**src/rtl/hazard_unit.sv**
```systemverilog
// ---------------------------------------------------------------------------
// hazard_unit : ID-stage forwarding select, load-use stall, stall counter
// Revision    : 1.0
// ---------------------------------------------------------------------------
`default_nettype none

module hazard_unit #(
  parameter int CNT_W = 16
) (
  input  logic             clk,
  input  logic             reset,
  input  logic [4:0]       Rs,
  input  logic [4:0]       Rt,
  input  logic [4:0]       Rd_EX,
  input  logic [4:0]       Rd_MEM,
  input  logic [4:0]       Rd_WB,
  input  logic             RegWrite_EX,
  input  logic             RegWrite_MEM,
  input  logic             RegWrite_WB,
  input  logic             MemRead_EX,
  input  logic             RPzero_EX,
  input  logic             RPzero_MEM,
  input  logic             RPzero_WB,
  output logic [1:0]       ForwardA,
  output logic [1:0]       ForwardB,
  output logic             Stall,
  output logic [CNT_W-1:0] stall_count
);

  localparam logic [1:0] c_sel_rf  = 2'b00;
  localparam logic [1:0] c_sel_ex  = 2'b01;
  localparam logic [1:0] c_sel_mem = 2'b10;
  localparam logic [1:0] c_sel_wb  = 2'b11;
  localparam logic [4:0] c_r30     = 5'd30;

  logic w_valid_ex;
  logic w_valid_mem;
  logic w_valid_wb;

  // R0 reads as zero and R30 writes are dropped, so neither may be forwarded.
  assign w_valid_ex  = RegWrite_EX  & ~RPzero_EX  & (Rd_EX  != 5'd0) & (Rd_EX  != c_r30);
  assign w_valid_mem = RegWrite_MEM & ~RPzero_MEM & (Rd_MEM != 5'd0) & (Rd_MEM != c_r30);
  assign w_valid_wb  = RegWrite_WB  & ~RPzero_WB  & (Rd_WB  != 5'd0) & (Rd_WB  != c_r30);

  always_comb begin
    ForwardA = c_sel_rf;
    if (w_valid_ex && (Rd_EX == Rs))
      ForwardA = c_sel_ex;
    else if (w_valid_mem && (Rd_MEM == Rs))
      ForwardA = c_sel_mem;
    else if (w_valid_wb && (Rd_WB == Rs))
      ForwardA = c_sel_wb;
  end

  always_comb begin
    ForwardB = c_sel_rf;
    if (w_valid_ex && (Rd_EX == Rt))
      ForwardB = c_sel_ex;
    else if (w_valid_mem && (Rd_MEM == Rt))
      ForwardB = c_sel_mem;
    else if (w_valid_wb && (Rd_WB == Rt))
      ForwardB = c_sel_wb;
  end

  assign Stall = MemRead_EX & w_valid_ex & ((Rd_EX == Rs) | (Rd_EX == Rt));

  logic [CNT_W-1:0] r_stall_count;

  always_ff @(posedge clk) begin
    if (reset)
      r_stall_count <= '0;
    else if (Stall && (r_stall_count != {CNT_W{1'b1}}))
      r_stall_count <= r_stall_count + 1'b1;
  end

  assign stall_count = r_stall_count;

endmodule

`default_nettype wire

```
**config.mk**
```make
export PLATFORM = ihp-sg13g2
export DESIGN_NAME = hazard_unit
export DESIGN_NICKNAME = d
export VERILOG_FILES = /design/src/rtl/hazard_unit.sv
export SDC_FILE = /design/constraint.sdc
export NUM_CORES = 1
export LEC_CHECK = 0
export ABC_CLOCK_PERIOD_IN_PS = 1150
export BUFFER_PORTS_ARGS = -buffer_cell sg13g2_buf_2
export CAP_MARGIN = 5
export CELL_PAD_IN_SITES_DETAIL_PLACEMENT = 1
export CELL_PAD_IN_SITES_GLOBAL_PLACEMENT = 2
export CORE_ASPECT_RATIO = 0.6
export CORE_MARGIN = 35
export CORE_UTILIZATION = 28
export DETAILED_ROUTE_END_ITERATION = 10
export GPL_ROUTABILITY_DRIVEN = 0
export PLACE_DENSITY_LB_ADDON = 0.1
export RECOVER_POWER = 50
export SLEW_MARGIN = 10
export SYNTH_ARGS = -nofsm -noshare
export SYNTH_HDL_FRONTEND = slang
export SYNTH_SLANG_ARGS = --single-unit
```
**constraint.sdc**
```tcl
create_clock -name clk -period 1.15 [get_ports clk]
set_input_delay 0.0575 -clock clk [delete_from_list [all_inputs] [get_ports clk]]
set_output_delay 0.0575 -clock clk [all_outputs]
set_load 0.03 [all_outputs]
```
======== Yosys cells after proc, flatten, opt, wreduce, memory -nomap -nowiden ========
Cells that the tools add are included.
Widths: inputs -> output; s select.
word-level totals
  flip-flop bits (word level) ............. 16
  bits of input ports ..................... 34
  output and inout bits ................... 21
  word-level logic and storage cells ...... 43
cells by class
  add/subtract/negate cells ............... 1
  equality and inequality tests ........... 10
  multiplexer cells ....................... 6
  bitwise operators ....................... 15
  reduce and logical (&&, ||, !) cells .... 10
operator list
  operator               count
  $eq 5x5->1             6
  $add 16x1->16 const B  1
  $ne 16x16->1 const B   1
  $ne 5x5->1 const B     3
  $reduce_bool 5->1      3
  $mux 2                 6
  $and 1x1->1            11
  $logic_and 1x1->1      7
  $not 1->1              3
  $or 1x1->1             1

======== Longest topological paths before layout ========
Gate-level depths: netlist of the first run.
  depth after elaboration ................. 8
  gate-level depth with buffers ........... 7
  gate-level depth less buffers ........... 5

======== Worst setup path before layout of the first run ========
No wires, ideal clock.
  path kind ............................... reg-to-reg
  start ................................... reg r_stall_count[2], in the netlist stall_count[2]
  end ..................................... reg r_stall_count[10], in the netlist stall_count[10]
  setup time .............................. 0.122 ns
  arrival ................................. 1.184 ns
  data required time ...................... 1.028 ns
  slack ................................... -0.156 ns
  cell stages (with the launch flop) ...... 6
  path buffers ............................ 0
  clock period less this slack ............ 1.306 ns
  cell sequence ........................... dfrbpq_1 > and4_2 > and3_2 > nand4_1 > nor3_1 > mux2_1
between the ends
  cells in the longest elaborated chain, start to end .. 2
  elaborated cells between the ends (all ways) .. 3
  those cells by class .................... add/sub (1); eq/ne (1); reduce/logical (1)
ends and longest elaborated chain
  item                                                   line  RTL
  from (decl)                                            67    logic [CNT_W-1:0] r_stall_count;
  from (signal assigned)                                 73    r_stall_count <= r_stall_count + 1'b1;
  branches (longest 2 deep; another with $add 16x1->16)  --
Parallel ways; which one is timed is not known.
A chain may end at the register's enable or synchronous reset.

======== Worst setup path in the final report of the first run ========
  start ................................... reg r_stall_count[3], in the netlist stall_count[3]
  end ..................................... reg r_stall_count[15], in the netlist stall_count[15]
The elaborated chain is that of the path after synthesis.

==> results by group, run 1 <==
Run status
  – Status: finished, violations left
  – Violated checks: setup timing

Clock network
  – CTS sink count: 16
  – CTS tree: built
  – CTS Hold Buffers Added: 0
  – Clock Latency Late Sink: approximately 0.18 ns
  – Clk buf depth: 2
  – H-tree levels: 2
  – Cts bufs inserted: 5
  – Clock-pin slew on the worst setup and hold paths: ~0.040 ns
  – CTS root buf: buf_4

Flow run
  – Total of max-cap violations: 0

Synth
  – #FFs+latches synth: 16
  – XOR/XNOR Fraction of Synth Area: 16.81%
  – Cell Area, Synth: approximately 2600 um2
  – Post-synthesis sequential area ratio: between 30 and 40%
  – Synthesized instance count: 180
  – Synthesized area per cell: around 14 um2
  – Yosys Warn Count: 1
  – Compound-Gate Fraction of Synth Area: under 10%
  – Simple-Gate Fraction of Synth Area: 33.33%
  – Mux share of post-synthesis cell area: 4.902%
  – Largest family of logic cells by synthesized area: simple AND/OR/NAND/NOR gates
  – Ys flop type: dfrbpq_1
  – Unique cell type count in the Yosys netlist: 28

Cells and area
  – Antenna cells: 0
  – Fin nets: 335
  – Multi-input combinational cell area: ~1700 um2
  – Post-layout util: 43.65%
  – Largest register FFs: 16
  – Final instance area: roughly 3700 um2
  – Fraction of layout cells with a size suffix above 1: around a quarter
  – Fillcell total: about 660
  – Reg area: about 800 um2
  – Layout Area Growth over Synthesis: 41.95%

Pwr
  – Power per standard cell area: between 300 and 400 nW/um2
  – P_sw: between 200 and 300 uW
  – P_int: around 1.0 mW
  – Logic pwr share: roughly 17%
  – VDD IR-drop max: 4.180 mV
  – Sequential fraction of design power: between 50% and 60%
  – Clock Power Share: around a quarter
  – Net Sw Frac: between 10% and 20%
  – P_leak: 279.7 nW

Critical path
  – Req. time, crit path: between 1 and 1.5 ns
  – Reg2reg start: stall_count[3]
  – Worst setup SP type: register
  – RR Endpoint: stall_count[15]
  – R2R Setup Slk: -0.003 ns
  – Kind of critical path: register to register
  – WP data arrival: roughly 1.2 ns
  – CP Capture Type: register
  – CP Max Fanout: 3
  – Worst reg2reg path depth: 7

Routing
  – DR iter-0 viols: 50
  – Routed WL per cell: ~28 um
  – Vias per cell: roughly 5.4
  – Routed Antenna Nets: 0
  – First drt pass iteration count: 4
  – Total wire length: roughly 8500 um
  – Routed via count: 1,621
  – DRC Markers: 0

Floorplanning
  – Floorplan Core Area: 8426 um2
  – Top Ports: between 50 and 60
  – Full die area: ~28,000 um2
  – Die height: roughly 140 um
  – Row cnt: 18
  – Effective utilization at floorplan: between 30% and 40%
  – Tapcell count: 0
  – Die X: 194.2 um

STA
  – Final min period: 1.153 ns
  – Part of the cycle the worst path needs: 100.2%
  – Final hold vios: 0
  – Max-fanout violation count: 0
  – Setup tns final: -0.002555 ns
  – Worst Tran Pin Value: about 0.23 ns
  – RSZ-0062 raised after global routing: true
  – PnR worst setup slack: -0.002555 ns
  – Slew margin rel.: between 90% and 100%
  – Final Setup Violations: 1
  – Fmax: approximately 0.87 GHz
  – Max Slew Vio Count: 0
  – Clock Skew: 0.007490 ns

Worst hold path
  – Worst hold endpoint: stall_count[4]
  – Type of the tightest min-delay check: input port to register
  – HP Start: reset
  – Hold Path Depth: 3

Global route
  – Total GRT Usage: a little under 4%
  – Initial antenna violation count: 0
  – First-pass GRT wire length: 12,470 um
  – GR Overflow Total: 0
  – Pin count of the biggest net entering global routing: 9
  – Vias in the first global route: ~1,900

Place
  – Count of input and output buffers: 54
  – DP Area: 3542 um2
  – Dpl hpwl: 7560 um
cell type report:
| cell class | instances | area share [%] |
|---|---|---|
| tie | 16 | 3.157 |
| sequential | 16 | 21.76 |
| inverter | 9 | 1.332 |
| multi-input combinational | 147 | 46.82 |
| timing repair buffer | 106 | 24.57 |
| clock buffer | 7 | 2.368 |
power groups by stage:
stage,sequential (mW),clock (mW),combinational [mW]
CTS,0.753,0.327,0.211
finish,0.753,0.320,0.214
global route,0.753,0.349,0.233
floorplan,0.763,0,0.100
detailed placement,0.762,0,0.209
global placement,0.762,0,0.207
synthesized netlist by cell type (2+ instances only):
cell / instances / area share (%)
xor2_1: 22 / 12
dfrbpq_1: 16 / 30
nor3_1: 16 / 5.6
nand4_1: 14 / 5.9
a21oi_1: 11 / 3.9
nor2_1: 10 / 2.8
inv_1: 9 / 1.9
nor2b_1: 9 / 3.2
o21ai_1: 9 / 3.2
xnor2_1: 8 / 4.5
mux2_1: 7 / 4.9
nand2_1: 7 / 2.0
or3_1: 7 / 3.4
and2_1: 5 / 1.8
or4_1: 5 / 2.8
nand3_1: 4 / 1.4
a22oi_1: 3 / 1.3
and4_1: 3 / 1.7
and4_2: 3 / 1.9
buf_1: 3 / 0.84
buf_4: 2 / 1.1
what timing repair did:
| action | in CTS | in global routing |
|---|---|---|
| pin swaps | 5 | 3 |
| resized for setup | 2 | 11 |
| setup endpoints to repair | 5 | 17 |
| setup buffers | 1 | 0 |
layer usage:
layer   vias up  GRT usage, %  wire length, um
Metal4        0             0               11
Metal3        8         7.917             4514
Metal2      729         7.935             4021
Metal1      884             -                -
Metal5        -             0                0
cell usage in the layout (no fill, tap or decap), types with 5 or more instances in the layout:
master	instances
or3_1	7
nor3_2	6
buf_2	49
nor2_1	10
inv_1	9
xnor2_1	8
o21ai_1	9
dfrbpq_1	7
nand4_1	14
tiehi	16
a21oi_1	9
nor2b_1	9
nand2_1	7
nor3_1	10
mux2_1	7
or4_1	5
buf_4	9
xor2_1	22
dfrbpq_2	9
buf_1	54
and2_1	5
worst max path at each step:
| stage | start | end | cells past startpoint |
|---|---|---|---|
| final | stall_count[3] | stall_count[15] | 7 |
| after global routing | stall_count[3] | stall_count[4] | 8 |
| after global placement | Rd_EX[3] | stall_count[3] | 8 |
| after CTS | stall_count[0] | stall_count[15] | 7 |
| after detailed placement | stall_count[3] | stall_count[15] | 7 |
| after floorplan | stall_count[2] | stall_count[10] | 5 |
critical path, cell delays in order (launching register included):
cell and delay, ns:
dfrbpq_2 0.18, and4_2 0.20, and3_2 0.17, buf_2 0.09, nand3_1 0.08, buf_2 0.10, or4_1 0.15, a21oi_1 0.06
per-stage QoR:
step / hold WS, ns / cells / power (mW) / worst slack, ns
floorplan: 0.2143 / 195 / 0.8632 / -0.06860
global placement: 0.3483 / 293 / 0.9690 / -0.03470
detailed placement: 0.3642 / 293 / 0.9715 / -0.03441
CTS: 0.1685 / 301 / 1.291 / -0.01213
global route: 0.1727 / 301 / 1.335 / -0.07255
finish: 0.1661 / 301 / 1.288 / -0.002555
kinds of logic after synthesis:
kind of cell | Yosys count
simple gates | 85
xor+xnor | 30
compound gates | 25
flops | 16
buf+inv | 16
mux | 7
other cells | 1
Note: power is estimated with default switching activity, not from simulation.
==> inputs of run 2 (changes only) <==
--- a/config.mk
+++ b/config.mk
@@ -10,7 +10,7 @@
 export CAP_MARGIN = 5
 export CELL_PAD_IN_SITES_DETAIL_PLACEMENT = 1
 export CELL_PAD_IN_SITES_GLOBAL_PLACEMENT = 2
-export CORE_ASPECT_RATIO = 0.6
+export CORE_ASPECT_RATIO = 1.25
 export CORE_MARGIN = 35
 export CORE_UTILIZATION = 28
 export DETAILED_ROUTE_END_ITERATION = 10
==> run 2 against run 1 <==
  * Sequential power is essentially flat
  * Power shrank 1.7%
  * Clock power shrank 3%
  * Final area shrank 0.94%
  * Highest routed layer unchanged
  * The flow still finishes with violations (setup timing)
  * Maximum frequency shrank 0.94%
==> results by group, run 2 (same netlist as run 1, synthesis figures left out) <==
Floorplanning
  – Floorplan Core Area: 8769 um2 (+4.1%)
  – Effective utilization at floorplan: 29.55% (-1.2 points)
  – Tapcell count: 0 (unchanged)
  – Die X: 156.0 um (-20%)
  – Full die area: 27,700 um2 (-1.3%)
  – Die height: 177.6 um (+23%)
  – Top Ports: 55 (unchanged)
  – Row cnt: 27 (+9)

Critical path
  – CP Max Fanout: 4 (+1)
  – Reg2reg start: stall_count[3]
  – Worst setup SP type: register
  – Worst reg2reg path depth: 7 (unchanged)
  – Req. time, crit path: 1.21 ns (about the same)
  – Kind of critical path: register to register
  – CP Capture Type: register
  – R2R Setup Slk: -0.01 ns (about the same)
  – WP data arrival: 1.22 ns (about the same)
  – RR Endpoint: stall_count[9]

STA
  – Max Slew Vio Count: 0 (unchanged)
  – Final hold vios: 0 (unchanged)
  – Slew margin rel.: 90.97% (about the same)
  – Part of the cycle the worst path needs: 101.2% (+0.96 points)
  – Max-fanout violation count: 0 (unchanged)
  – RSZ-0062 raised after global routing: true
  – Final Setup Violations: 1 (unchanged)
  – Worst Tran Pin Value: 0.2264 ns (-0.0005221 ns)
  – Clock Skew: 0.006618 ns (-0.0008722 ns)
  – Setup tns final: -0.01355 ns (-0.01099 ns)
  – Final min period: 1.164 ns (+0.01099 ns)
  – PnR worst setup slack: -0.01355 ns (-0.01099 ns)
  – Fmax: 0.8594 GHz (-0.94%)

Worst hold path
  – Type of the tightest min-delay check: input port to register
  – Hold Path Depth: 2 (-1)
  – Worst hold endpoint: stall_count[4]
  – HP Start: reset

Global route
  – Total GRT Usage: 3.913% (-0.059 points)
  – Pin count of the biggest net entering global routing: 9 (unchanged)
  – GR Overflow Total: 0 (unchanged)
  – First-pass GRT wire length: 11,790 um (-5.5%)
  – Initial antenna violation count: 0 (unchanged)
  – Vias in the first global route: 1,687 (-9.6%)

Pwr
  – P_leak: 310.0 nW (+11%)
  – Logic pwr share: 16.0% (-0.6 points)
  – Clock Power Share: 24.5% (-0.4 points)
  – Sequential fraction of design power: 59.5% (+1.0 points)
  – P_int: 1.027 mW (-0.43%)
  – VDD IR-drop max: 3.428 mV (-18%)
  – Net Sw Frac: 18.91% (-1.0 points)
  – Tot Pwr: 1.266 mW (-1.7%)
  – P_sw: 239.4 uW (-6.8%)
  – Power per standard cell area: 347.6 nW/um2 (-0.77%)

Cells and area
  – Reg area: 800.2 um2 (unchanged)
  – Final instance area: 3643 um2 (-0.94%)
  – Largest register FFs: 16 (unchanged)
  – Post-layout util: 41.55% (-2.1 points)
  – Most frequent cells in the layout: buf_1, buf_2, xor2_1
  – Fillcell total: 652 (-0.76%)
  – Layout Area Growth over Synthesis: 40.62%
  – Multi-input combinational cell area: 1715 um2 (-0.42%)
  – Most common cell after layout, fill and taps aside: buf_1
  – Fin nets: 332 (-0.90%)
  – Antenna cells: 0 (unchanged)
  – Fraction of layout cells with a size suffix above 1: 25.50% (-1.1 points)

Clock network
  – CTS root buf: buf_4
  – Clk buf depth: 2 (unchanged)
  – CTS Hold Buffers Added: 0 (unchanged)
  – Cts bufs inserted: 5 (unchanged)
  – CTS tree: built
  – Clock Latency Late Sink: 0.18 ns (about the same)
  – CTS sink count: 16 (unchanged)
  – H-tree levels: 2 (unchanged)
  – Clock-pin slew on the worst setup and hold paths: 0.04 ns (about the same)

Routing
  – Total wire length: 8015 um (-6.2%)
  – Vias per cell: 5.262 (-2.3%)
  – Routed Antenna Nets: 0 (unchanged)
  – DR iter-0 viols: 70 (+40%)
  – First drt pass iteration count: 4 (unchanged)
  – Routed via count: 1,568 (-3.3%)
  – Routed WL per cell: 26.90 um (-5.3%)
  – DRC Markers: 0 (unchanged)

Run status
  – Status: finished, violations left
  – Violated checks: setup timing

Place
  – DP Area: 3480 um2 (-1.7%)
  – Count of input and output buffers: 54 (unchanged)
  – Pre-CTS setup slack: -0.03991 ns (-0.005497 ns)
  – Dpl hpwl: 7019 um (-7.1%)

Flow run
  – Total of max-cap violations: 0 (unchanged)
## run 2: cell types whose count changed in the layout (fill, tap and decap cells not counted), sizes merged
| cell | before | now |
|---|---|---|
| buf | 113 | 110 |
## run 2: final cells by class
cell class                 instances  share of cell area, %
clock buffer                       7                  2.390
multi-input combinational        147                  47.06
tie                               16                  3.187
sequential                        16                  21.96
timing repair buffer             103                  24.05
inverter                           9                  1.345
## run 2: routing by layer
metal	wire length [um]	track usage, %	vias up	share of wire [%]
Metal4	36	0	0	0.45
Metal1	-	-	880	-
Metal5	0	0	-	0
Metal3	3072	5.575	12	38
Metal2	4906	10.61	676	61
## run 2: how the worst max path moves through the flow
stage	start	endpoint	slack (ns)	cells past startpoint
floorplan	stall_count[2]	stall_count[10]	-0.07	5
global placement	stall_count[7]	stall_count[14]	-0.02	6
detailed placement	stall_count[7]	stall_count[14]	-0.04	6
CTS	stall_count[7]	stall_count[14]	-0.02	6
global route	stall_count[4]	stall_count[9]	-0.1	7
finish	stall_count[3]	stall_count[9]	-0.01	7
## run 2: through the flow
stage | instances | hold WS, ns
5_1_grt | 298 | 0.03797
6_report | 298 | 0.04196
3_3_place_gp | 287 | 0.2313
3_5_place_dp | 287 | 0.2326
4_1_cts | 294 | 0.03767
2_1_floorplan | 195 | 0.2143
## run 2: power groups by stage
| stage | clock [mW] | combinational, mW | sequential, mW |
|---|---|---|---|
| floorplan | 0 | 0.100 | 0.763 |
| global placement | 0 | 0.198 | 0.762 |
| detailed placement | 0 | 0.201 | 0.762 |
| CTS | 0.321 | 0.202 | 0.754 |
| global route | 0.347 | 0.222 | 0.753 |
| finish | 0.310 | 0.202 | 0.754 |
## run 2: worst max-delay path: stages (launching register included)
cell and delay, ns:
dfrbpq_2 0.19, and4_2 0.19, and3_2 0.17, nand4_1 0.10, buf_2 0.12, buf_2 0.08, or3_1 0.14, a21oi_2 0.07
## run 2: repair_timing
action | 4_1_cts | 5_1_grt
setup buffers | 0 | 4
resized for setup | 1 | 10
pin swaps | 1 | 9
endpoints found under the setup margin | 5 | 12
hold endpoints to repair | 0 | 0
==> inputs of run 3 (changes only) <==
--- a/config.mk
+++ b/config.mk
@@ -11,10 +11,10 @@
 export CELL_PAD_IN_SITES_DETAIL_PLACEMENT = 1
 export CELL_PAD_IN_SITES_GLOBAL_PLACEMENT = 2
 export CORE_ASPECT_RATIO = 1.25
-export CORE_MARGIN = 35
 export CORE_UTILIZATION = 28
 export DETAILED_ROUTE_END_ITERATION = 10
 export GPL_ROUTABILITY_DRIVEN = 0
+export HOLD_SLACK_MARGIN = 0.12
 export PLACE_DENSITY_LB_ADDON = 0.1
 export RECOVER_POWER = 50
 export SLEW_MARGIN = 10
==> run 3 against run 2 <==
  * Largest cell class unchanged
  * Die area is 38% lower
  * Utilization is 1.7 points lower
  * Sequential power hardly changed
  * Power is 0.24% higher
  * The flow now finishes without violations
==> results by group, run 3 (same netlist as run 1, synthesis figures left out) <==
Critical path
  – Worst reg2reg path depth: 6 (-1)
  – Req. time, crit path: 1.23 ns (+0.02 ns)
  – Kind of critical path: register to register
  – R2R Setup Slk: 0.004 ns (+0.02 ns)
  – RR Endpoint: stall_count[10]
  – Reg2reg start: stall_count[3]
  – CP Max Fanout: 4 (unchanged)
  – Worst Setup SP: stall_count[3]
  – Crit path largest cell delay: 0.20 ns (about the same)
  – Slowest stage cell, crit path: and4_2
  – Stages on worst setup path: 6 (-1)
  – Top Family by Delay on Critical Path: simple AND/OR/NAND/NOR gates
  – WP buf/inv: 1 (-1)
  – WP data arrival: 1.22 ns (about the same)
  – End of the critical path: stall_count[10]
  – CP Cell Sequence: and4_2, and3_2, nand4_1, buf_2, nor3_2, mux2_1
  – CP Capture Type: register
  – Worst setup SP type: register

Place
  – Pre-CTS setup slack: -0.007453 ns (+0.03246 ns)
  – DP Area: 3466 um2 (-0.42%)
  – Count of input and output buffers: 54 (unchanged)
  – Dpl hpwl: 6092 um (-13%)

STA
  – Part of the cycle the worst path needs: 99.62% (-1.6 points)
  – Slew margin rel.: 88.85% (-2.1 points)
  – Final hold vios: 0 (unchanged)
  – Fmax: 0.8729 GHz (+1.6%)
  – Max Slew Vio Count: 0 (unchanged)
  – Worst Tran Pin Value: 0.2796 ns (+0.05327 ns)
  – Final Setup Violations: 0 (-1)
  – PnR worst setup slack: 0.004393 ns (+0.01794 ns)
  – Max-fanout violation count: 0 (unchanged)
  – Worst hold margin: 0.3520 ns (+0.3100 ns)
  – Clock Skew: 0.009420 ns (+0.002802 ns)
  – Final min period: 1.146 ns (-0.01794 ns)
  – RSZ-0062 raised after global routing: true

Floorplanning
  – Die height: 142.6 um (-20%)
  – Floorplan Core Area: 9043 um2 (+3.1%)
  – Effective utilization at floorplan: 28.65% (-0.90 points)
  – Row cnt: 28 (+3.7%)
  – Die X: 121.0 um (-22%)
  – Top Ports: 55 (unchanged)
  – Tapcell count: 0 (unchanged)
  – Full die area: 17,250 um2 (-38%)

Global route
  – First-pass GRT wire length: 11,280 um (-4.3%)
  – Initial antenna violation count: 0 (unchanged)
  – Pin count of the biggest net entering global routing: 9 (unchanged)
  – Vias in the first global route: 1,719 (+1.9%)
  – Total GRT Usage: 5.922% (+2.0 points)
  – GR Overflow Total: 0 (unchanged)

Cells and area
  – Final instance area: 3600 um2 (-1.2%)
  – Fin nets: 327 (-1.5%)
  – Most frequent cells in the layout: buf_2, buf_1, xor2_1
  – Antenna cells: 0 (unchanged)
  – Largest register FFs: 16 (unchanged)
  – Post-layout util: 39.81% (-1.7 points)
  – Layout Area Growth over Synthesis: 38.94%
  – Fraction of layout cells with a size suffix above 1: 26.62% (+1.1 points)
  – Most common cell after layout, fill and taps aside: buf_2

Routing
  – First drt pass iteration count: 4 (unchanged)
  – DR iter-0 viols: 64 (-8.6%)
  – Routed Antenna Nets: 0 (unchanged)
  – Vias per cell: 5.311 (+0.93%)
  – Total wire length: 7005 um (-13%)
  – Routed WL per cell: 23.91 um (-11%)
  – DRC Markers: 0 (unchanged)
  – Routed via count: 1,556 (-0.77%)

Pwr
  – P_leak: 323.7 nW (+4.4%)
  – Tot Pwr: 1.269 mW (+0.24%)
  – VDD IR-drop max: 2.941 mV (-14%)
  – Power per standard cell area: 352.6 nW/um2 (+1.5%)

Clock network
  – Clk buf depth: 2 (unchanged)
  – CTS sink count: 16 (unchanged)
  – Cts bufs inserted: 5 (unchanged)
  – Clock Latency Late Sink: 0.19 ns (about the same)
  – CTS root buf: buf_4
  – H-tree levels: 2 (unchanged)
  – CTS tree: built
  – Clock-pin slew on the worst setup and hold paths: 0.04 ns (about the same)

Worst hold path
  – Type of the tightest min-delay check: input port to register

Run status
  – Status: completed

Flow run
  – Total of max-cap violations: 0 (unchanged)
==> run 3: how the worst min path moves through the flow <==
stage	from	to	slack, ns	cells after the start
3_5_place_dp	reset	stall_count[4]	0.26	2
6_report	MemRead_EX	stall_count[0]	0.35	5
2_1_floorplan	reset	stall_count[3]	0.21	2
4_1_cts	MemRead_EX	stall_count[0]	0.35	5
5_1_grt	MemRead_EX	stall_count[0]	0.39	5
3_3_place_gp	reset	stall_count[4]	0.26	2
==> run 3: final cells by class <==
class | instances | area [um2]
Fill cell | 703 | 5443
Multi-Input combinational cell | 147 | 1702
Timing Repair Buffer | 98 | 845.5
Sequential cell | 16 | 800.2
Tie cell | 16 | 116.1
Clock buffer | 7 | 87.09
Inverter | 9 | 48.99
==> run 3: metal layers <==
metal   GRT usage (%)  vias up  routed length, um
Metal4              0        0                 23
Metal3          9.232       12               3032
Metal5              0        -                  0
Metal1              -      869                  -
Metal2          15.10      675               3949
==> run 3: worst min-delay path, stage by stage <==
cell	delay [ns]
buf_2	0.06
and2_1	0.11
nand2_1	0.09
nor3_1	0.07
mux2_1	0.12
==> run 3: repair_timing <==
item / CTS / global route
endpoints found under the setup margin: 1 / 15
hold buffers: 1 / 0
setup buffers: 0 / 1
gates resized for setup: 1 / 8
hold endpoints to repair: 1 / 0
pin swaps: 0 / 6
==> run 3: power breakdown <==
group          internal [mW]  total, mW  switching (mW)
combinational         0.0965      0.204           0.108
clock                  0.179      0.311           0.132
sequential             0.754      0.754        0.000110
total                   1.03       1.27           0.240
==> run 3: stage by stage <==
step / TNS [ns] / instances
floorplan: -0.1372 / 195
global placement: -0.01623 / 284
detailed placement: -0.007453 / 284
CTS: 0 / 292
global route: -0.6062 / 293
finish: 0 / 293
